==> config.mk <==
export PLATFORM = ihp-sg13g2
export DESIGN_NAME = mem_req_ctrl_flat
export DESIGN_NICKNAME = d
export VERILOG_FILES = /design/src/rtl/mem_req_ctrl_pkg.sv /design/src/rtl/mem_req_ctrl_if.sv /design/src/rtl/mem_req_ctrl_sat_counter.sv /design/src/rtl/mem_req_ctrl.sv /design/src/flat_wrapper.sv
export SDC_FILE = /design/constraint.sdc
export NUM_CORES = 1
export LEC_CHECK = 0
export BUFFER_PORTS_ARGS = -buffer_cell sg13g2_buf_2
export CAP_MARGIN = 10
export CORE_MARGIN = 25
export CORE_UTILIZATION = 45
export DETAILED_ROUTE_END_ITERATION = 8
export GPL_TIMING_DRIVEN = 1
export PLACE_DENSITY = 0.69
export SYNTH_ARGS = -nofsm -noshare
export SYNTH_HDL_FRONTEND = slang
export SYNTH_SLANG_ARGS = --single-unit
export TNS_END_PERCENT = 100
==> constraint.sdc <==
create_clock -name clk -period 1.5 [get_ports clk]
set_input_delay 0.3 -clock clk [delete_from_list [all_inputs] [get_ports clk]]
set_output_delay 0.3 -clock clk [all_outputs]
set_load 0.01 [all_outputs]
==> src/rtl/mem_req_ctrl_pkg.sv <==
// Shared definitions for the memory-stage request controller.
//   state_e : controller FSM states
//   WORD_W  : data word width
//   ADDR_W  : byte address width
package mem_ctrl_pkg;

  localparam int WORD_W = 16;
  localparam int ADDR_W = 16;

  typedef enum logic [1:0] {
    IDLE = 2'd0,
    BUSY = 2'd1,
    RESP = 2'd2,
    ERR  = 2'd3
  } state_e;

endpackage

==> src/rtl/mem_req_ctrl_if.sv <==
// Bus bundle between the pipeline, the request controller and mem_system.
// Pipeline side : req_valid/req_wr/req_addr/req_wdata in, req_ready/stall/
//                 resp_valid/resp_rdata out.
// Memory side   : mem_Rd/mem_Wr/mem_Addr/mem_DataIn/mem_createdump out,
//                 mem_DataOut/mem_Done/mem_Stall/mem_CacheHit/mem_err in.
// master = the controller, slave = its environment (pipeline + mem_system).
interface mem_req_ctrl_if;
  import mem_ctrl_pkg::*;

  logic              req_valid;
  logic              req_wr;
  logic [ADDR_W-1:0] req_addr;
  logic [WORD_W-1:0] req_wdata;
  logic              req_ready;
  logic              stall;
  logic              resp_valid;
  logic [WORD_W-1:0] resp_rdata;

  logic              mem_Rd;
  logic              mem_Wr;
  logic [ADDR_W-1:0] mem_Addr;
  logic [WORD_W-1:0] mem_DataIn;
  logic              mem_createdump;
  logic [WORD_W-1:0] mem_DataOut;
  logic              mem_Done;
  logic              mem_Stall;
  logic              mem_CacheHit;
  logic              mem_err;

  modport master (
    input  req_valid, req_wr, req_addr, req_wdata,
    output req_ready, stall, resp_valid, resp_rdata,
    output mem_Rd, mem_Wr, mem_Addr, mem_DataIn, mem_createdump,
    input  mem_DataOut, mem_Done, mem_Stall, mem_CacheHit, mem_err
  );

  modport slave (
    output req_valid, req_wr, req_addr, req_wdata,
    input  req_ready, stall, resp_valid, resp_rdata,
    input  mem_Rd, mem_Wr, mem_Addr, mem_DataIn, mem_createdump,
    output mem_DataOut, mem_Done, mem_Stall, mem_CacheHit, mem_err
  );

endinterface

==> src/rtl/mem_req_ctrl_sat_counter.sv <==
// Saturating up-counter with synchronous clear.
//   clk, rst : clock, asynchronous active-low reset
//   inc      : count up by one (holds at all-ones)
//   clear    : return to zero (wins over inc)
//   cnt      : current count
module sat_counter #(
  parameter int W = 16
) (
  input  logic         clk,
  input  logic         rst,
  input  logic         inc,
  input  logic         clear,
  output logic [W-1:0] cnt
);

  logic [W-1:0] cnt_q;
  logic [W-1:0] cnt_d;

  always_comb begin
    cnt_d = cnt_q;
    if (clear) begin
      cnt_d = '0;
    end else if (inc && (cnt_q != '1)) begin
      cnt_d = cnt_q + 1'b1;
    end
  end

  always_ff @(posedge clk or negedge rst) begin
    if (!rst) begin
      cnt_q <= '0;
    end else begin
      cnt_q <= cnt_d;
    end
  end

  assign cnt = cnt_q;

endmodule

==> src/rtl/mem_req_ctrl.sv <==
// Memory-stage request controller placed directly upstream of mem_system.
// Takes one load/store at a time, drives and holds the mem_system request
// until Done, returns load data, stalls the pipeline while busy, and traps
// misaligned, timed-out or failed accesses in a sticky error state.
//   clk, rst   : clock, asynchronous active-low reset
//   bus        : pipeline + mem_system signals (mem_req_ctrl_if.master)
//   err        : sticky error flag
//   access_cnt : completed accesses (saturating)
//   hit_cnt    : completed accesses that hit in the cache (saturating)
module mem_req_ctrl
  import mem_ctrl_pkg::*;
#(
  parameter int TIMEOUT = 64,
  parameter int CNT_W   = 16
) (
  input  logic             clk,
  input  logic             rst,
  mem_req_ctrl_if.master   bus,
  output logic             err,
  output logic [CNT_W-1:0] access_cnt,
  output logic [CNT_W-1:0] hit_cnt
);

  // TIMEOUT-1 is the largest value the timeout counter must reach.
  localparam int              TO_W    = (TIMEOUT > 2) ? $clog2(TIMEOUT) : 1;
  localparam logic [TO_W-1:0] TO_LAST = TO_W'(TIMEOUT - 1);

  state_e state_q;
  state_e state_d;

  logic              rd_q;
  logic              wr_q;
  logic [ADDR_W-1:0] addr_q;
  logic [WORD_W-1:0] wdata_q;
  logic [WORD_W-1:0] rdata_q;
  logic [TO_W-1:0]   to_cnt;

  logic in_busy;
  logic accept_ok;
  logic done_ok;
  logic fail;
  logic timeout_hit;
  logic unused_mem_stall;

  assign in_busy     = (state_q == BUSY);
  assign accept_ok   = (state_q == IDLE) && bus.req_valid && !bus.req_addr[0];
  assign timeout_hit = (to_cnt == TO_LAST);
  // mem_err outranks Done; a Done on the last allowed cycle still completes.
  assign done_ok     = in_busy && bus.mem_Done && !bus.mem_err;
  assign fail        = in_busy && (bus.mem_err || (timeout_hit && !bus.mem_Done));

  assign unused_mem_stall = bus.mem_Stall;

  // FSM state register
  always_ff @(posedge clk or negedge rst) begin
    if (!rst) begin
      state_q <= IDLE;
    end else begin
      state_q <= state_d;
    end
  end

  // FSM next state
  always_comb begin
    state_d = state_q;
    case (state_q)
      IDLE: begin
        if (bus.req_valid) begin
          state_d = bus.req_addr[0] ? ERR : BUSY;
        end
      end
      BUSY: begin
        if (fail) begin
          state_d = ERR;
        end else if (bus.mem_Done) begin
          state_d = RESP;
        end
      end
      RESP:    state_d = IDLE;
      ERR:     state_d = ERR;
      default: state_d = IDLE;
    endcase
  end

  // FSM outputs
  always_comb begin
    bus.req_ready  = 1'b0;
    bus.stall      = 1'b1;
    bus.resp_valid = 1'b0;
    err            = 1'b0;
    case (state_q)
      IDLE: begin
        bus.req_ready = 1'b1;
        bus.stall     = bus.req_valid;
      end
      RESP:    bus.resp_valid = 1'b1;
      ERR:     err            = 1'b1;
      default: ;
    endcase
  end

  // Request capture and memory strobes. Strobes are registered so they are
  // clean and stay put for the whole BUSY period.
  always_ff @(posedge clk or negedge rst) begin
    if (!rst) begin
      rd_q    <= 1'b0;
      wr_q    <= 1'b0;
      addr_q  <= '0;
      wdata_q <= '0;
      rdata_q <= '0;
    end else begin
      if (accept_ok) begin
        addr_q  <= bus.req_addr;
        wdata_q <= bus.req_wdata;
        wr_q    <= bus.req_wr;
        rd_q    <= !bus.req_wr;
      end
      if (done_ok) begin
        rdata_q <= wr_q ? '0 : bus.mem_DataOut;
      end
      if (in_busy && (bus.mem_Done || fail)) begin
        rd_q <= 1'b0;
        wr_q <= 1'b0;
      end
    end
  end

  assign bus.mem_Rd         = rd_q;
  assign bus.mem_Wr         = wr_q;
  assign bus.mem_Addr       = addr_q;
  assign bus.mem_DataIn     = wdata_q;
  assign bus.mem_createdump = 1'b0;
  assign bus.resp_rdata     = rdata_q;

  sat_counter #(.W(CNT_W)) u_access_cnt (
    .clk   (clk),
    .rst   (rst),
    .inc   (done_ok),
    .clear (1'b0),
    .cnt   (access_cnt)
  );

  sat_counter #(.W(CNT_W)) u_hit_cnt (
    .clk   (clk),
    .rst   (rst),
    .inc   (done_ok && bus.mem_CacheHit),
    .clear (1'b0),
    .cnt   (hit_cnt)
  );

  // Counts cycles spent in BUSY; zero on every BUSY entry.
  sat_counter #(.W(TO_W)) u_timeout_cnt (
    .clk   (clk),
    .rst   (rst),
    .inc   (in_busy),
    .clear (!in_busy),
    .cnt   (to_cnt)
  );

endmodule
==> src/flat_wrapper.sv <==
// flat-port wrapper written by rule: the top's interface ports become plain ports
module mem_req_ctrl_flat import mem_ctrl_pkg::*;
#(
  parameter int TIMEOUT = 64,
  parameter int CNT_W   = 16
)
  (clk, rst, err, access_cnt, hit_cnt, bus_req_valid, bus_req_wr, bus_req_addr, bus_req_wdata, bus_req_ready, bus_stall, bus_resp_valid, bus_resp_rdata, bus_mem_Rd, bus_mem_Wr, bus_mem_Addr, bus_mem_DataIn, bus_mem_createdump, bus_mem_DataOut, bus_mem_Done, bus_mem_Stall, bus_mem_CacheHit, bus_mem_err);
  mem_req_ctrl_if bus_i ();
  input  logic clk;
  input  logic rst;
  output logic err;
  output logic [CNT_W-1:0] access_cnt;
  output logic [CNT_W-1:0] hit_cnt;
  input wire logic [$bits(bus_i.req_valid)-1:0] bus_req_valid;
  input wire logic [$bits(bus_i.req_wr)-1:0] bus_req_wr;
  input wire logic [$bits(bus_i.req_addr)-1:0] bus_req_addr;
  input wire logic [$bits(bus_i.req_wdata)-1:0] bus_req_wdata;
  output wire logic [$bits(bus_i.req_ready)-1:0] bus_req_ready;
  output wire logic [$bits(bus_i.stall)-1:0] bus_stall;
  output wire logic [$bits(bus_i.resp_valid)-1:0] bus_resp_valid;
  output wire logic [$bits(bus_i.resp_rdata)-1:0] bus_resp_rdata;
  output wire logic [$bits(bus_i.mem_Rd)-1:0] bus_mem_Rd;
  output wire logic [$bits(bus_i.mem_Wr)-1:0] bus_mem_Wr;
  output wire logic [$bits(bus_i.mem_Addr)-1:0] bus_mem_Addr;
  output wire logic [$bits(bus_i.mem_DataIn)-1:0] bus_mem_DataIn;
  output wire logic [$bits(bus_i.mem_createdump)-1:0] bus_mem_createdump;
  input wire logic [$bits(bus_i.mem_DataOut)-1:0] bus_mem_DataOut;
  input wire logic [$bits(bus_i.mem_Done)-1:0] bus_mem_Done;
  input wire logic [$bits(bus_i.mem_Stall)-1:0] bus_mem_Stall;
  input wire logic [$bits(bus_i.mem_CacheHit)-1:0] bus_mem_CacheHit;
  input wire logic [$bits(bus_i.mem_err)-1:0] bus_mem_err;
  assign bus_i.req_valid = bus_req_valid;
  assign bus_i.req_wr = bus_req_wr;
  assign bus_i.req_addr = bus_req_addr;
  assign bus_i.req_wdata = bus_req_wdata;
  assign bus_req_ready = bus_i.req_ready;
  assign bus_stall = bus_i.stall;
  assign bus_resp_valid = bus_i.resp_valid;
  assign bus_resp_rdata = bus_i.resp_rdata;
  assign bus_mem_Rd = bus_i.mem_Rd;
  assign bus_mem_Wr = bus_i.mem_Wr;
  assign bus_mem_Addr = bus_i.mem_Addr;
  assign bus_mem_DataIn = bus_i.mem_DataIn;
  assign bus_mem_createdump = bus_i.mem_createdump;
  assign bus_i.mem_DataOut = bus_mem_DataOut;
  assign bus_i.mem_Done = bus_mem_Done;
  assign bus_i.mem_Stall = bus_mem_Stall;
  assign bus_i.mem_CacheHit = bus_mem_CacheHit;
  assign bus_i.mem_err = bus_mem_err;
  mem_req_ctrl #(.TIMEOUT(TIMEOUT), .CNT_W(CNT_W)) u_core (.clk(clk), .rst(rst), .bus(bus_i), .err(err), .access_cnt(access_cnt), .hit_cnt(hit_cnt));
endmodule
==> ihp-sg13g2_excerpts/config.mk <==
# From ihp-sg13g2/config.mk (excerpt)
# The design's config.mk overrides what is set with ?=.
export DONT_USE_CELLS += \
sg13g2_lgcp_1 \
sg13g2_sighold \
sg13g2_slgcp_1 \
sg13g2_dfrbp_2
export CORE_MARGIN ?= 17.5
export PLACE_DENSITY ?= 0.65
export MIN_ROUTING_LAYER    ?= Metal2
export MAX_ROUTING_LAYER    ?= Metal5
==> ihp-sg13g2_excerpts/tech.lef <==
# From ihp-sg13g2/lef/sg13g2_tech.lef (excerpt)
LAYER Metal1
  TYPE ROUTING ;
  DIRECTION HORIZONTAL ;
  PITCH 0.42 ;
  WIDTH 0.16 ;
END Metal1
LAYER Metal2
  TYPE ROUTING ;
  DIRECTION VERTICAL ;
  PITCH 0.48 ;
  WIDTH 0.20 ;
END Metal2
LAYER Metal3
  TYPE ROUTING ;
  DIRECTION HORIZONTAL ;
  PITCH 0.42 ;
  WIDTH 0.20 ;
END Metal3
LAYER Metal4
  TYPE ROUTING ;
  DIRECTION VERTICAL ;
  PITCH 0.48 ;
  WIDTH 0.20 ;
END Metal4
LAYER Metal5
  TYPE ROUTING ;
  DIRECTION HORIZONTAL ;
  PITCH 0.42 ;
  WIDTH 0.20 ;
END Metal5
# From ihp-sg13g2/lef/sg13g2_stdcell.lef (excerpt)
SITE CoreSite
  CLASS CORE ;
  SIZE 0.48 BY 3.78 ;
END CoreSite
==> ihp-sg13g2_excerpts/setRC.tcl <==
# From ihp-sg13g2/setRC.tcl (excerpt)
# Resistance in kohm and capacitance in pF, per um of wire. Final timing uses extracted values instead.
set_layer_rc -layer Metal2 -resistance 2.53519E-03 -capacitance 1.69121E-04
set_layer_rc -layer Metal3 -resistance 1.54329E-03 -capacitance 1.82832E-04
set_layer_rc -layer Metal4 -resistance 6.31424E-04 -capacitance 1.66454E-04
set_layer_rc -layer Metal5 -resistance 6.84051E-04 -capacitance 8.57431E-05
set_wire_rc -signal -resistance 2.07259E-03 -capacitance 1.73072E-04
set_wire_rc -clock -resistance 2.48603E-03 -capacitance 1.44812E-04
==> ihp-sg13g2_excerpts/cells.lib <==
/* An excerpt, not the whole library; the values are those that the flow read. It holds, for a
   selection of cell families, the type with the most total area after synthesis (run 1). Some cells
   of the worst setup path after synthesis (run 1) are included. Delay tables are given for some
   arcs of that path. Of an arc's conditions, only those that set its delay on the path are kept.
   Further tables are examples, with their first few index points only. Everything else is left out.
   */
/* ihp-sg13g2/lib/sg13g2_stdcell_typ_1p20V_25C.lib */
library (sg13g2_stdcell_typ_1p20V_25C) {
  delay_model : table_lookup;
  capacitive_load_unit (1,pf);
  leakage_power_unit : "1pW";
  time_unit : "1ns";
  voltage_unit : "1V";
  input_threshold_pct_fall : 50;
  input_threshold_pct_rise : 50;
  nom_temperature : 25;
  nom_voltage : 1.2;
  output_threshold_pct_fall : 50;
  output_threshold_pct_rise : 50;
  slew_lower_threshold_pct_fall : 20;
  slew_lower_threshold_pct_rise : 20;
  slew_upper_threshold_pct_fall : 80;
  slew_upper_threshold_pct_rise : 80;
  operating_conditions (sg13g2_stdcell_typ_1p20V_25C) {
    process : 1;
    temperature : 25;
    voltage : 1.2;
  }
  lu_table_template (TIMING_DELAY_7x7ds1) {
    variable_1 : input_net_transition;
    variable_2 : total_output_net_capacitance;
  }
  power_lut_template (passive_POWER_7x1ds1) {
    variable_1 : input_transition_time;
  }
  cell (sg13g2_a21oi_1) {
    area : 9.072;
    cell_leakage_power : 114.477;
    pin (Y) {
      direction : "output";
      function : "!((A1*A2)+B1)";
      max_capacitance : 0.3;
    }
    pin (A1) {
      direction : "input";
      capacitance : 0.00301392;
    }
    pin (A2) {
      direction : "input";
      capacitance : 0.00304949;
    }
    pin (B1) {
      direction : "input";
      capacitance : 0.00287829;
    }
  }
  cell (sg13g2_dfrbpq_1) {
    area : 48.9888;
    cell_leakage_power : 510.516;
    pin (Q) {
      direction : "output";
      function : "IQ";
      max_capacitance : 0.3;
    }
    pin (CLK) {
      direction : "input";
      capacitance : 0.00276968;
      internal_power () {
        rise_power (passive_POWER_7x1ds1) {
          index_1 ("0.0186, 0.0966");
          values ( \
            "0.0110468, 0.0106605" \
          );
        }
      }
    }
    pin (D) {
      direction : "input";
      capacitance : 0.00141962;
    }
    pin (RESET_B) {
      direction : "input";
      capacitance : 0.00508666;
    }
    ff (IQ,IQN) {
      clear : "RESET_B'";
      clocked_on : "CLK";
      next_state : "D";
    }
  }
  cell (sg13g2_mux2_1) {
    area : 18.144;
    cell_leakage_power : 246.339;
    pin (X) {
      direction : "output";
      function : "(!S*A0)+(S*A1)";
      max_capacitance : 0.3;
    }
    pin (A0) {
      direction : "input";
      capacitance : 0.00278055;
    }
    pin (A1) {
      direction : "input";
      capacitance : 0.00288461;
    }
    pin (S) {
      direction : "input";
      capacitance : 0.00505031;
    }
  }
  cell (sg13g2_nand2_1) {
    area : 7.2576;
    cell_leakage_power : 81.2456;
    pin (Y) {
      direction : "output";
      function : "!(A*B)";
      max_capacitance : 0.3;
    }
    pin (A) {
      direction : "input";
      capacitance : 0.00288593;
    }
    pin (B) {
      direction : "input";
      capacitance : 0.00297812;
    }
  }
  cell (sg13g2_nand3_1) {
    area : 9.072;
    pin (Y) {
      direction : "output";
      function : "!(A*B*C)";
      max_capacitance : 0.3;
      timing () {
        related_pin : "C";
        timing_sense : negative_unate;
        timing_type : combinational;
        cell_fall (TIMING_DELAY_7x7ds1) {
          index_1 ("0.0186, 0.0966, 0.174, 0.3294, 0.6408, 1.263, 2.5074");
          index_2 ("0.001, 0.0234, 0.039, 0.0648, 0.108, 0.18, 0.3");
          values ( \
            "0.0571511, 0.192513, 0.285443, 0.439264, 0.696317, 1.12471, 1.839", \
            "0.0828929, 0.223763, 0.317191, 0.471129, 0.728545, 1.15743, 1.87152", \
            "0.099889, 0.250183, 0.344842, 0.499122, 0.756678, 1.18554, 1.8998", \
            "0.123249, 0.295429, 0.395541, 0.55316, 0.811579, 1.24064, 1.95658", \
            "0.153729, 0.37037, 0.482429, 0.65214, 0.919915, 1.35218, 2.06685", \
            "0.191117, 0.4857, 0.621321, 0.817591, 1.11162, 1.56554, 2.29138", \
            "0.248953, 0.650458, 0.832689, 1.07665, 1.42319, 1.93123, 2.70611" \
          );
        }
      }
    }
    pin (A) {
      direction : "input";
      capacitance : 0.00287977;
    }
    pin (B) {
      direction : "input";
      capacitance : 0.00300949;
    }
    pin (C) {
      direction : "input";
      capacitance : 0.00297917;
    }
  }
  cell (sg13g2_nor2b_1) {
    area : 9.072;
    pin (Y) {
      direction : "output";
      function : "!(A+!B_N)";
      max_capacitance : 0.3;
      timing () {
        related_pin : "B_N";
        timing_sense : positive_unate;
        timing_type : combinational;
        cell_rise (TIMING_DELAY_7x7ds1) {
          index_1 ("0.0186, 0.0966, 0.174, 0.3294, 0.6408, 1.263, 2.5074");
          index_2 ("0.001, 0.0234, 0.039, 0.0648, 0.108, 0.18, 0.3");
          values ( \
            "0.0718906, 0.203199, 0.292994, 0.441362, 0.689935, 1.10338, 1.79305", \
            "0.105429, 0.236985, 0.327056, 0.475574, 0.724119, 1.13847, 1.82787", \
            "0.126989, 0.258726, 0.348764, 0.49739, 0.746092, 1.15988, 1.85035", \
            "0.15766, 0.290193, 0.380441, 0.529099, 0.777586, 1.19165, 1.88131", \
            "0.199678, 0.335331, 0.425212, 0.574097, 0.822785, 1.23694, 1.92687", \
            "0.257633, 0.399417, 0.489182, 0.638048, 0.887326, 1.3009, 1.99071", \
            "0.33249, 0.488753, 0.578974, 0.728364, 0.977157, 1.39116, 2.08124" \
          );
        }
      }
    }
    pin (A) {
      direction : "input";
      capacitance : 0.00292348;
    }
    pin (B_N) {
      direction : "input";
      capacitance : 0.00226593;
    }
  }
  cell (sg13g2_xnor2_1) {
    area : 14.5152;
    pin (Y) {
      direction : "output";
      function : "!(A^B)";
      max_capacitance : 0.3;
      timing () {
        related_pin : "B";
        timing_sense : positive_unate;
        timing_type : combinational;
        when : "A";
        cell_fall (TIMING_DELAY_7x7ds1) {
          index_1 ("0.0186, 0.0966, 0.174, 0.3294, 0.6408, 1.263, 2.5074");
          index_2 ("0.001, 0.0234, 0.039, 0.0648, 0.108, 0.18, 0.3");
          values ( \
            "0.0719399, 0.16319, 0.226812, 0.332832, 0.510714, 0.807499, 1.30246", \
            "0.103958, 0.197621, 0.261463, 0.36738, 0.544958, 0.841922, 1.3369", \
            "0.124748, 0.219568, 0.283388, 0.389361, 0.566959, 0.863857, 1.35867", \
            "0.154555, 0.252014, 0.315671, 0.421833, 0.598694, 0.895938, 1.39053", \
            "0.19492, 0.296388, 0.360298, 0.466335, 0.643191, 0.939194, 1.43381", \
            "0.244924, 0.354675, 0.419307, 0.524735, 0.701758, 0.997893, 1.49123", \
            "0.304219, 0.432399, 0.497355, 0.60497, 0.782212, 1.07803, 1.5721" \
          );
        }
      }
    }
    pin (A) {
      direction : "input";
      capacitance : 0.00562179;
    }
    pin (B) {
      direction : "input";
      capacitance : 0.00508831;
    }
  }
}
* After elaboration in Yosys (flattened, before gate mapping) *
Index checks and enable logic that the tools add are counted.
W data, S select, Z words.

operators by class
  reduce and logical (&&, ||, !) cells = 20
  $add $sub $neg = 3
  equality and inequality tests = 10
  mux-type cells = 16

operators with widths
  cell                     count
  $add A16 B1 Y16 const B  2
  $ne A16 B16 Y1 const B   2
  $mux W16                 1
  $mux W6                  2
  $logic_and A1 B1 Y1      11
  $mux W1                  8
  $mux W2                  4
  $pmux W2 S4              1
  $add A6 B1 Y6 const B    1
  $eq A6 B6 Y1 const B     1
  $ne A6 B6 Y1 const B     1
  $eq A2 B2 Y1 const B     2
  $logic_not A1 Y1         4
  $ne A2 B2 Y1 const B     2
  $ne A3 B3 Y1 const B     1
  $eq A2 B1 Y1 const B     1
  $logic_not A2 Y1         1
  $logic_or A1 B1 Y1       2
  $reduce_and A2 Y1        1
  $reduce_bool A2 Y1       1

word-level totals
  bits of input ports = 56
  output and inout port bits = 87
  flip-flop bits (word level) = 90

* Logic depth before layout (Yosys ltp) *
Gate-level depths: netlist (run 1).

  depth after elaboration = 7
  mapped depth = 6
  gate-level depth less buffers = 5

* By module *
A second synthesis (run 1) with hierarchy kept.

second synthesis, totals
  cells, all modules = 363
  area, all modules = 7448.0 um^2

by module, submodules not included
  module                                 area each (um^2)  sequential area each (um^2)  instances  cells each
  mem_req_ctrl                           3989.8            2547.4                       1          154
  sat_counter (u_core.u_access_cnt ...)  1466.0            783.8                        2          89
  sat_counter (u_core.u_timeout_cnt)     526.2             293.9                        1          31

* Worst setup path after synthesis (run 1) *
No wires, ideal clock.

  path type = in2reg
  from = input port bus_mem_Done
  to = register u_core.u_access_cnt.cnt_q[13], in the netlist u_core.u_access_cnt.cnt[13]
  path buffers = 1
  arrival time = 1.048 ns
  setup slack = 0.328 ns
  setup time = 0.124 ns
  required time = 1.376 ns
  stages = 6
  path through = nor2b_1 -> nand3_1 -> buf_4 -> nor4_2 -> nand3_1 -> xnor2_1

on the way
  cells in the longest elaborated chain, start to end = 3

RTL lines
  element                            RTL line                        text
  start, declared                    flat_wrapper.sv:28              input wire logic [$bits(bus_i.mem_Done)-1:0] bus_mem_Done;
  $logic_and A1 B1 Y1 (2 in series)  mem_req_ctrl.sv:49              assign done_ok = in_busy && bus.mem_Done && !bus.mem_err;
  $logic_and A1 B1 Y1                mem_req_ctrl_sat_counter.sv:23  end else if (inc && (cnt_q != '1)) begin
  end signal, assigned               mem_req_ctrl_sat_counter.sv:32  cnt_q <= cnt_d;
  end, declared                      mem_req_ctrl_sat_counter.sv:16  logic [W-1:0] cnt_q;

Every way passes these cells.
A chain may end at the register's enable or synchronous reset.

* Worst setup path after layout (run 1) *
  from = register u_core.state_q[0]
  to = register u_core.u_access_cnt.cnt_q[13], in the netlist u_core.u_access_cnt.cnt[13]

on the way
  cells in the longest elaborated chain, start to end = 4

RTL lines
  element                            RTL line                        text
  start, declared                    mem_req_ctrl.sv:28              state_e state_q;
  start signal, assigned             mem_req_ctrl.sv:59              state_q <= state_d;
  $eq A2 B1 Y1                       mem_req_ctrl.sv:45              assign in_busy = (state_q == BUSY);
  $logic_and A1 B1 Y1 (2 in series)  mem_req_ctrl.sv:49
  $logic_and A1 B1 Y1                mem_req_ctrl_sat_counter.sv:23

Every way passes these cells.

* Cells and area after synthesis (run 1), for the excerpt's cell types *
instances and area
  cell type         count  area (um^2)
  dfrbpq_1          90     4409.0
  mux2_1            36     653.2
  nand2_1           30     217.7
  a21oi_1           20     181.4
  xnor2_1           12     174.2
  nand3_1           13     117.9
  nor2b_1           5      45.4
  other types (25)  122    1201.1
  all cells         328    6999.9

* Cell delays on the worst setup path before layout (run 1) *
No wires, ideal clock.

launch
  path type = in2reg
  input arrival = 0.3000 ns

arcs
  cell type  timing arc  transitions  slew at the input (ns)  load capacitance (pF)  cell delay (ns)
  nor2b_1    B_N->Y      rise->rise   0.0000                  0.0147                 0.1443
  nand3_1    C->Y        rise->fall   0.1379                  0.0036                 0.1086
  buf_4      A->X        fall->fall   0.0656                  0.0288                 0.1044
  nor4_2     C->Y        fall->rise   0.0379                  0.0123                 0.1654
  nand3_1    C->Y        rise->fall   0.1687                  0.0051                 0.1259
  xnor2_1    B->Y        fall->fall   0.0819                  0.0014                 0.0997

end of the path
  arrival time = 1.0483 ns
  required time = 1.3764 ns
  setup slack = 0.3281 ns

==> results of run 1 <==
-- logic make-up after synthesis --
group / count (synthesis) / share of synthesized area [%]
AND/OR/NAND/NOR: 126 / 16.6
flip-flops: 90 / 63.0
AO/OA/AOI/OAI: 43 / 5.73
multiplexers: 36 / 9.33
XOR/XNOR: 16 / 3.32
buffers and inverters: 16 / 1.94
other: 1 / 0.104
-- worst max-delay path, stage by stage, from the launching register on --
cell and delay (ps):
dfrbpq_1 240, nor2b_2 250, nand3_1 120, buf_1 170, nor4_2 190, nand3_1 140
xnor2_1 110
-- metrics by stage --
step / cell area [sq um] / hold slack [ps] / total power [W]
after floorplan: 7000 / 270 / 0.00529
after detailed placement: 8400 / 269 / 0.00620
final: 8830 / 144 / 0.00751
after global routing: 8830 / 124 / 0.00789
after CTS: 8830 / 130 / 0.00761
after global placement: 8400 / 264 / 0.00615
-- area by class of cell --
type | instances | area share, %
tie | 1 | 0.0822
multi-input combinational | 221 | 27.7
inverter | 5 | 0.308
clock buffer | 17 | 4.44
sequential | 90 | 49.9
clock inverter | 6 | 0.370
timing repair buffer | 169 | 17.1
-- sequential cells by signal (all words and copies together) (netlist names) --
name,cells
u_core.bus.mem_Wr,1
u_core.u_hit_cnt.cnt,16
u_core.bus.mem_Rd,1
u_core.u_access_cnt.cnt,16
u_core.u_timeout_cnt.cnt,6
u_core.bus.mem_DataIn,16
u_core.bus.mem_Addr,16
u_core.bus.resp_rdata,16
u_core.state_q,2
-- Yosys cell counts --
master and n:
buf_2 3, nand3b_1 2, buf_8 1, or2_1 1, nor3_1 5, xor2_1 4
nor3_2 2, buf_1 6, a21o_1 2, mux2_1 36, nor4_2 2, inv_1 5
nand4_1 7, or3_1 1, and2_1 5, and4_1 4, o21ai_1 19, nand2b_1 23
tielo 1, nor2b_2 1, dfrbpq_1 90, buf_4 1, nand2_1 30, nand3_1 13
nor4_1 1, nor2b_1 5, nor2_1 19, xnor2_1 12, and3_1 4, a22oi_1 2
a21oi_1 20, nand2_2 1
-- per-layer routing --
| metal | track usage, % | vias to the layer above | routed length, um |
|---|---|---|---|
| Metal1 | - | 1564 | - |
| Metal5 | 0 | - | 0 |
| Metal3 | 9.92 | 17 | 6200 |
| Metal4 | 0 | 0 | 60 |
| Metal2 | 16.8 | 1247 | 8410 |
-- how the worst max path moves through the flow --
stage | start | to | slack (ps) | cells past startpoint
after floorplan | bus_mem_Done | u_core.u_access_cnt.cnt[13] | 330 | 6
after global placement | bus_mem_Done | u_core.u_access_cnt.cnt[14] | 100 | 7
after detailed placement | bus_mem_Done | u_core.u_access_cnt.cnt[13] | 70 | 7
after CTS | u_core.state_q[0] | u_core.u_access_cnt.cnt[13] | 140 | 6
after global routing | u_core.state_q[0] | u_core.u_access_cnt.cnt[14] | 50 | 6
final | u_core.state_q[0] | u_core.u_access_cnt.cnt[13] | 170 | 6
-- where the power goes --
part	switching, W	total [W]	internal [W]
combinational	0.000714	0.00152	0.000806
sequential	0.000303	0.00459	0.00429
clock	0.000577	0.00139	0.000815
total	0.00159	0.00751	0.00591
==> metrics, run 1 <==
Net Count, Synth=between 300 and 400; die height=roughly 170 um; Initial Util=between 40 and 50%; Fin. Hold Viols=0; gr ovfl total=0; Leak=442 nW; DIE AREA=around 0.03 sq mm; clock slew at reported path FFs=around 30 ps; final core utilization=58.9%; Crit Path Max Fanout=7; vias=2,828; worst min path class=in2reg; Max Cap Viol=0; DP Wirelength=approximately 12,000 um; Layout area overhead=26.1%; DRC violations left=0; WHS Path Cells=3; Crit. End Element=flop; setup violators final=0; initial antenna violation count=0; Storage cell area=roughly 0.0044 sq mm; n_diodes=0; drt total wl=14,700 um; fmax=0.750 GHz; run status=finished, violations left; worst r2r dst=u_core.u_access_cnt.cnt[13]; CTS buffer count=17; final period utilization=88.9%; Pre-antenna DRT Iters=4; dpl ws=69.3 ps; Max-slew headroom=between 80% and 90%; setup ws final=around 170 ps; Post-CTS Hold Buffers=0; postcts setup bufs=0; TritonCTS clock tree=built; Sink Count=90; first-pass GRT wire length=between 20,000 and 25,000 um; peak supply drop=about 9.0 mV; placed cells=between 400 and 500; R2R setup slack=170 ps; CTS Root Cell=buf_4; CORE AREA=approximately 0.015 sq mm; Avg Vias per Cell=5.56; setup TNS=0 ps; Power Density=around 850 mW/mm^2; number of global-route vias before repair=around 3.1k; commonest non-fill, non-tap cell in the layout=buf_2; Synth area leaders=dfrbpq_1, mux2_1, nand2_1; Worst Clk Skew=between 2 and 3 ps; commonest non-fill, non-tap cells in the layout=buf_2, dfrbpq_1, mux2_1, nand2_1, nand2b_1; max-fanout violation count=1; startpoint types=flop; Worst Path Arrival=1540 ps; Yosys top cell by area=dfrbpq_1; layout net count=roughly 560; DRT iter0 DRCs=110; pin count of the biggest net entering global routing=17; synth unique cells=32; RD Place Congestion=approximately 0.54; Non-Filler Instances=around 500; post-synth top area share=63.0%; H-tree levels=4; depth of the most critical reg-to-reg path=6; Avg Synthesized Cell Area=approximately 21 sq um; routed length per instance=slightly below 30 um; Fillers=about 790; unrepaired setup endpoints after global routing=false; ratio of cells with drive above 1 in the final layout=33.8%; clock buffer depth=2; Yosys reg bits=90; Die W=between 150 and 200 um; Final min period=1330 ps; worst-margin pin slew=253 ps; Reg-to-Reg Start=u_core.state_q[0]; Routed Antenna Nets=0; Final Max Slew Viols=0; failing checks=fanout limit; FP Rows=32; post-synthesis cell count=~330; # Taps=0; Post-Syn Area=around 0.007 sq mm; Worst Path Required=1710 ps; Syn. warnings=1; GRT Overall Usage=between 6 and 7%; number of top-level pins=~140; Clock Latency Late Sink=330 ps; post-cts resize count=0; critical hold path startpoint=bus_mem_DataOut[15]; worst hold path endpoint=u_core.bus.resp_rdata[15]; Setup CP Type=reg2reg; area of the multi-input gates=0.00245 sq mm; register area share after synthesis=63.0%; port bufs=140
Note: power is estimated with default switching activity, not from simulation.
==> run 2, diff against run 1 <==
- REMOVE_ABC_BUFFERS: not set -> 1
- SYNTH_HIERARCHICAL: not set -> 1
==> metrics, run 2 <==
vias=approximately 3.3k; Int Power=between 0.005 and 0.006 W; Crit Path Max Fanout=4; clock buffer depth=2; switching pwr=about 0.0015 W; register area share after synthesis=about three fifths; most frequent cell after synthesis=dfrbpq_1; final period utilization=slightly above 90%; GRT busiest layer=Metal2; failing checks=fanout limit; Clock Latency Late Sink=330 ps; ratio of cells with drive above 1 in the final layout=30.7%; commonest non-fill, non-tap cell in the layout=buf_2; setup ws final=between 100 and 150 ps; number of top-level pins=approximately 140; synth unique cells=31; Routed Antenna Nets=0; DRT iter0 DRCs=150; Synth area leaders=dfrbpq_1, mux2_1, a21oi_1; Worst Path Required=around 1700 ps; max-fanout violation count=1; WHS=155 ps; CTS buffer count=17; Layout area overhead=26.5%; TritonCTS clock tree=built; CTS Root Cell=buf_4; fmax=~0.73 GHz; Sw Share=around a fifth; Global Route Metal2 Usage=roughly 18%; clock slew at reported path FFs=around 40 ps; Comb pwr share=between 10% and 20%; initial antenna violation count=0; Worst Path Arrival=between 1500 and 2000 ps; Synth Flop Type=dfrbpq_1; die height=roughly 180 um; CORE AREA=0.0160 sq mm; setup violators final=0; worst-margin pin slew=between 300 and 400 ps; worst min path class=in2reg; sequential power share=about three fifths; n_diodes=0; Total Power=just over 0.007 W; post-synth top area share=between 50% and 60%; port bufs=140; Metal3 Use GR=10.5%; Worst Clk Skew=2.98 ps; RD Place Congestion=0.586; number of global-route vias before repair=around 3.5k; Avg Synthesized Cell Area=20.5 sq um; Setup CP Type=reg2reg; peak supply drop=3.52 mV; DRC violations left=0; Yosys top cell by area=dfrbpq_1; Post-Syn Area=about 0.0074 sq mm; first-pass GRT wire length=roughly 24,000 um; pin count of the biggest net entering global routing=17; Initial Util=46.6%; Power Density=roughly 760 mW/mm^2; H-tree levels=4; gr ovfl total=0; Final min period=1380 ps; Clk pwr share=19.7%; commonest non-fill, non-tap cells in the layout=buf_2, dfrbpq_1, mux2_1, buf_1, a21oi_1; Metal4 usage=0%; Sink Count=90; Final Max Slew Viols=0; post-synthesis cell count=~360; Fin. Hold Viols=0; Post-CTS Hold Buffers=0; # Taps=0; GRT Overall Usage=~6.9%; Crit. End Element=flop; layout net count=between 600 and 700; run status=finished, violations left; Max Cap Viol=0; dpl ws=-2.55 ps; drt total wl=roughly 17,000 um; Yosys reg bits=90; DIE AREA=between 0.03 and 0.04 sq mm; Max-slew headroom=approximately 86%; Avg Vias per Cell=approximately 5.8; Leak=between 400 and 500 nW; startpoint types=flop; routed length per instance=about 29 um; DP Wirelength=roughly 13,000 um; Pre-antenna DRT Iters=4; FP Rows=33; unrepaired setup endpoints after global routing=false; Syn. warnings=7; Die W=between 150 and 200 um; top cells by count, synth=dfrbpq_1, mux2_1, a21oi_1
## run 2: changes by cell type after synthesis, moves of 11 or more
| cell | before | now |
|---|---|---|
| xnor2_1 | 12 | 0 |
| nand2_1 | 30 | 10 |
| mux2_1 | 36 | 47 |
| inv_1 | 5 | 16 |
| nand2b_1 | 23 | 3 |
| nor3_1 | 5 | 28 |
| nor2b_1 | 5 | 29 |
| a21oi_1 | 20 | 36 |
## run 2: power by group through the flow
stage	clock, W	sequential [W]	combinational, W
final	0.00142	0.00436	0.00142
after global routing	0.00155	0.00442	0.00154
after CTS	0.00145	0.00437	0.00146
after detailed placement	0	0.00440	0.00144
after global placement	0	0.00438	0.00143
after floorplan	0	0.00451	0.000496
## run 2: cell families after synthesis
kind of cell	synth area share, %
AOI/OAI and AO/OA	6.58
buffers and inverters	3.39
DFF	59.2
muxes	12.0
other	0.0974
and+or+nand+nor	18.8
## run 2: final cells by class
| class | count | area (sq um) |
|---|---|---|
| Multi-Input combinational cell | 245 | 2790 |
| Sequential cell | 90 | 4410 |
| Tie cell | 11 | 79.8 |
| Clock buffer | 17 | 392 |
| Fill cell | 824 | 6560 |
| Inverter | 17 | 98.0 |
| Clock inverter | 6 | 32.7 |
| Timing Repair Buffer | 187 | 1630 |
## run 2: critical path, stage by stage (launching register included)
cell	delay (ps)
dfrbpq_1	170
nand2b_1	110
nor3_2	120
buf_2	120
nand3_1	130
buf_1	130
nor3_1	140
buf_1	140
a21oi_1	80
nor3_1	100
## run 2: final timing paths
| check | startpoint | endpoint | slack [ps] | cells past startpoint |
|---|---|---|---|---|
| max | u_core/state_q[1] | u_core/u_access_cnt/cnt[10] | 120 | 9 |
| min | bus_req_wdata[13] | u_core/bus.mem_DataIn[13] | 150 | 2 |
| max reg2reg | u_core/state_q[1] | u_core/u_access_cnt/cnt[10] | 120 | 9 |
| min reg2reg | u_core/bus.mem_Addr[0] | u_core/bus.mem_Addr[0] | 270 | 1 |
| max in group asynchronous | rst | u_core/bus.mem_Addr[10] | 820 | 3 |
| min in group asynchronous | rst | u_core/u_timeout_cnt/cnt[4] | 220 | 1 |
## run 2: stage by stage
| step | cell area [sq um] | instances | TNS, ps | utilization (%) |
|---|---|---|---|---|
| global placement | 8980 | 549 | 0 | 56.2 |
| CTS | 9410 | 572 | 0 | 58.9 |
| floorplan | 7370 | 363 | -8380 | - |
| global route | 9420 | 573 | 0 | 58.9 |
| finish | 9420 | 573 | 0 | 58.9 |
| detailed placement | 8980 | 549 | -2.93 | 56.2 |
## run 2: repair_timing
| action | in CTS | in global routing |
|---|---|---|
| gates resized for setup | 0 | 1 |
| setup buffers | 0 | 1 |
| endpoints found under the setup margin | 0 | 6 |
## run 2: per-layer routing
layer	wire length [um]	part of all wire (%)	vias to the layer above
Metal1	-	-	1764
Metal3	7180	43	33
Metal4	112	0.68	0
Metal2	9240	56	1544
Metal5	0	0	-
==> run 3, diff against run 2 <==
- GPL_TIMING_DRIVEN: 1 -> 0
- RECOVER_POWER: not set -> 50
- SLEW_MARGIN: not set -> 20
==> metrics, run 3 (synthesized netlist as in run 2, its figures left out) <==
vias=3,416; DP Wirelength=~13,000 um; Die W=between 150 and 200 um; DRC violations left=0; die height=179 um; gr ovfl total=0; first-pass GRT wire length=between 20,000 and 30,000 um; WL Metal3=around 7400 um; Routed Antenna Nets=0; CORE AREA=between 0.015 and 0.02 sq mm; initial antenna violation count=0; TritonCTS clock tree=built; unrepaired setup endpoints after global routing=true; Worst setup startpoint=u_core/state_q[1]; Crit. End Element=flop; clock buffer depth=2; Comb pwr share=~20%; fmax=0.674 GHz; number of global-route vias before repair=around 3.5k; GRT Overall Usage=between 7 and 8%; Layout area overhead=27.8%; # Taps=0; Total Power=between 0.007 and 0.008 W; Power Density=about 760 mW/mm^2; worst stage delay on the critical path=approximately 200 ps; final period utilization=between 90% and 100%; clock slew at reported path FFs=approximately 40 ps; RD Place Congestion=approximately 0.59; n_diodes=0; Worst Clk Skew=~4.7 ps; slowest CP cell=nor4_2; ratio of cells with drive above 1 in the final layout=between 20% and 30%; DIE AREA=~0.032 sq mm; routed length per instance=~30 um; max-fanout violation count=1; Clock Latency Late Sink=between 300 and 400 ps; Sink Count=90; port bufs=140; Final min period=between 1000 and 1500 ps; placed cells=531; H-tree levels=4; Fillers=~840; Sw Share=about a fifth; crit path to=u_core/u_hit_cnt/cnt[13]; Int Power=between 0.005 and 0.006 W; Crit Path Max Fanout=4; final core utilization=between 50% and 60%; Final Max Slew Viols=0; depth of the most critical reg-to-reg path=9; Max-slew headroom=between 80% and 90%; Fin. Hold Viols=0; pin count of the biggest net entering global routing=17; Pre-antenna DRT Iters=4; Reg-to-Reg Start=u_core/state_q[1]; Worst Path Required=~1700 ps; Max Cap Viol=0; setup violators final=0; length of routed Metal4 wiring=around 150 um; layout net count=roughly 630; DRT iter0 DRCs=approximately 160; switching pwr=around 0.0015 W; failing checks=fanout limit; commonest non-fill, non-tap cells in the layout=buf_2, dfrbpq_1, buf_1, mux2_1, a21oi_1; R2R setup slack=approximately 16 ps; number of top-level pins=about 140; drt total wl=between 15,000 and 20,000 um; Avg Vias per Cell=about 5.9; CTS Root Cell=buf_4; worst min path class=in2reg; FP Rows=33; Metal2 WL=~9500 um; Setup CP Type=reg2reg; worst-margin pin slew=around 350 ps; sequential power share=between 60% and 70%; Clk pwr share=slightly below 20%; run status=finished, violations left; peak supply drop=7.86 mV; startpoint types=flop; CTS buffer count=17; worst r2r dst=u_core/u_hit_cnt/cnt[13]; Non-Filler Instances=between 500 and 600; Initial Util=between 40% and 50%; CP Cell Sequence=nand2b_2 -> nor3_2 -> buf_8 -> buf_16 -> and2_2 -> nand3_1 -> nor4_2 -> and3_1 -> mux2_1; Post-CTS Hold Buffers=0; critical hold path startpoint=bus_req_wr; Leak=between 400 and 500 nW; commonest non-fill, non-tap cell in the layout=buf_2; Worst Path Arrival=about 1700 ps
-- run 3: cell types whose count changed in the layout (fill, tap and decap cells not counted), moves of 2 or more --
| cell | change |
|---|---|
| dfrbpq_1 | -2 |
| buf_1 | +17 |
| nor3_2 | +3 |
| dfrbpq_2 | +2 |
| buf_2 | -15 |
| nor3_1 | -3 |
-- run 3: area by class of cell --
cell class | count | area (sq um) | area share [%]
Sequential cell | 90 | 4410 | 46.4
Multi-Input combinational cell | 245 | 2820 | 29.6
Timing Repair Buffer | 191 | 1680 | 17.7
Clock buffer | 17 | 392 | 4.12
Inverter | 17 | 103 | 1.09
Tie cell | 11 | 79.8 | 0.839
Clock inverter | 6 | 32.7 | 0.343
-- run 3: routing by layer --
metal   GRT usage [%]  part of all wire (%)  up-vias
Metal1              -                     -     1772
Metal2           19.0                    56     1600
Metal3           10.8                    43       42
Metal4              0                  0.88        2
Metal5              0                 0.053        -
-- run 3: worst min-delay path by stage --
| stage | endpoint | slack (ps) | depth (start not counted) |
|---|---|---|---|
| after detailed placement | u_core/bus.mem_Addr[0] | 270 | 1 |
| after floorplan | u_core/bus.mem_Addr[0] | 280 | 1 |
| final | u_core/bus.mem_Wr | 150 | 3 |
| after CTS | u_core/bus.mem_Wr | 130 | 3 |
| after global placement | u_core/bus.mem_Addr[0] | 260 | 1 |
| after global routing | u_core/bus.mem_Addr[10] | 110 | 2 |
-- run 3: through the flow --
step	setup slack (ps)	TNS, ps	area (sq um)	hold slack (ps)
final	15.8	0	9520	153
after global placement	-1100	-42070	8640	264
after CTS	21.5	0	9460	133
after floorplan	-567	-8380	7370	281
after global routing	-48.1	-139	9520	113
after detailed placement	-670	-10930	8840	267
-- run 3: worst max-delay path: cells and delay by family (launching register included) --
family	cells	cell delay, ps
buffers and inverters	2	180
flip-flops	1	190
AND/OR/NAND/NOR	6	850
multiplexers	1	170
-- run 3: power by group through the flow --
stage	Clock, W	Combinational (W)	Sequential, W
2_1_floorplan	0	0.000496	0.00451
3_5_place_dp	0	0.00142	0.00441
4_1_cts	0.00147	0.00149	0.00437
5_1_grt	0.00156	0.00159	0.00441
6_report	0.00144	0.00146	0.00436
3_3_place_gp	0	0.00136	0.00442
-- run 3: timing repair --
action / CTS / global route
resized for setup: 12 / 9
setup buffers: 19 / 4
endpoints found under the hold margin: 0 / 0
pin swaps: 7 / 10
setup endpoints to repair: 31 / 22
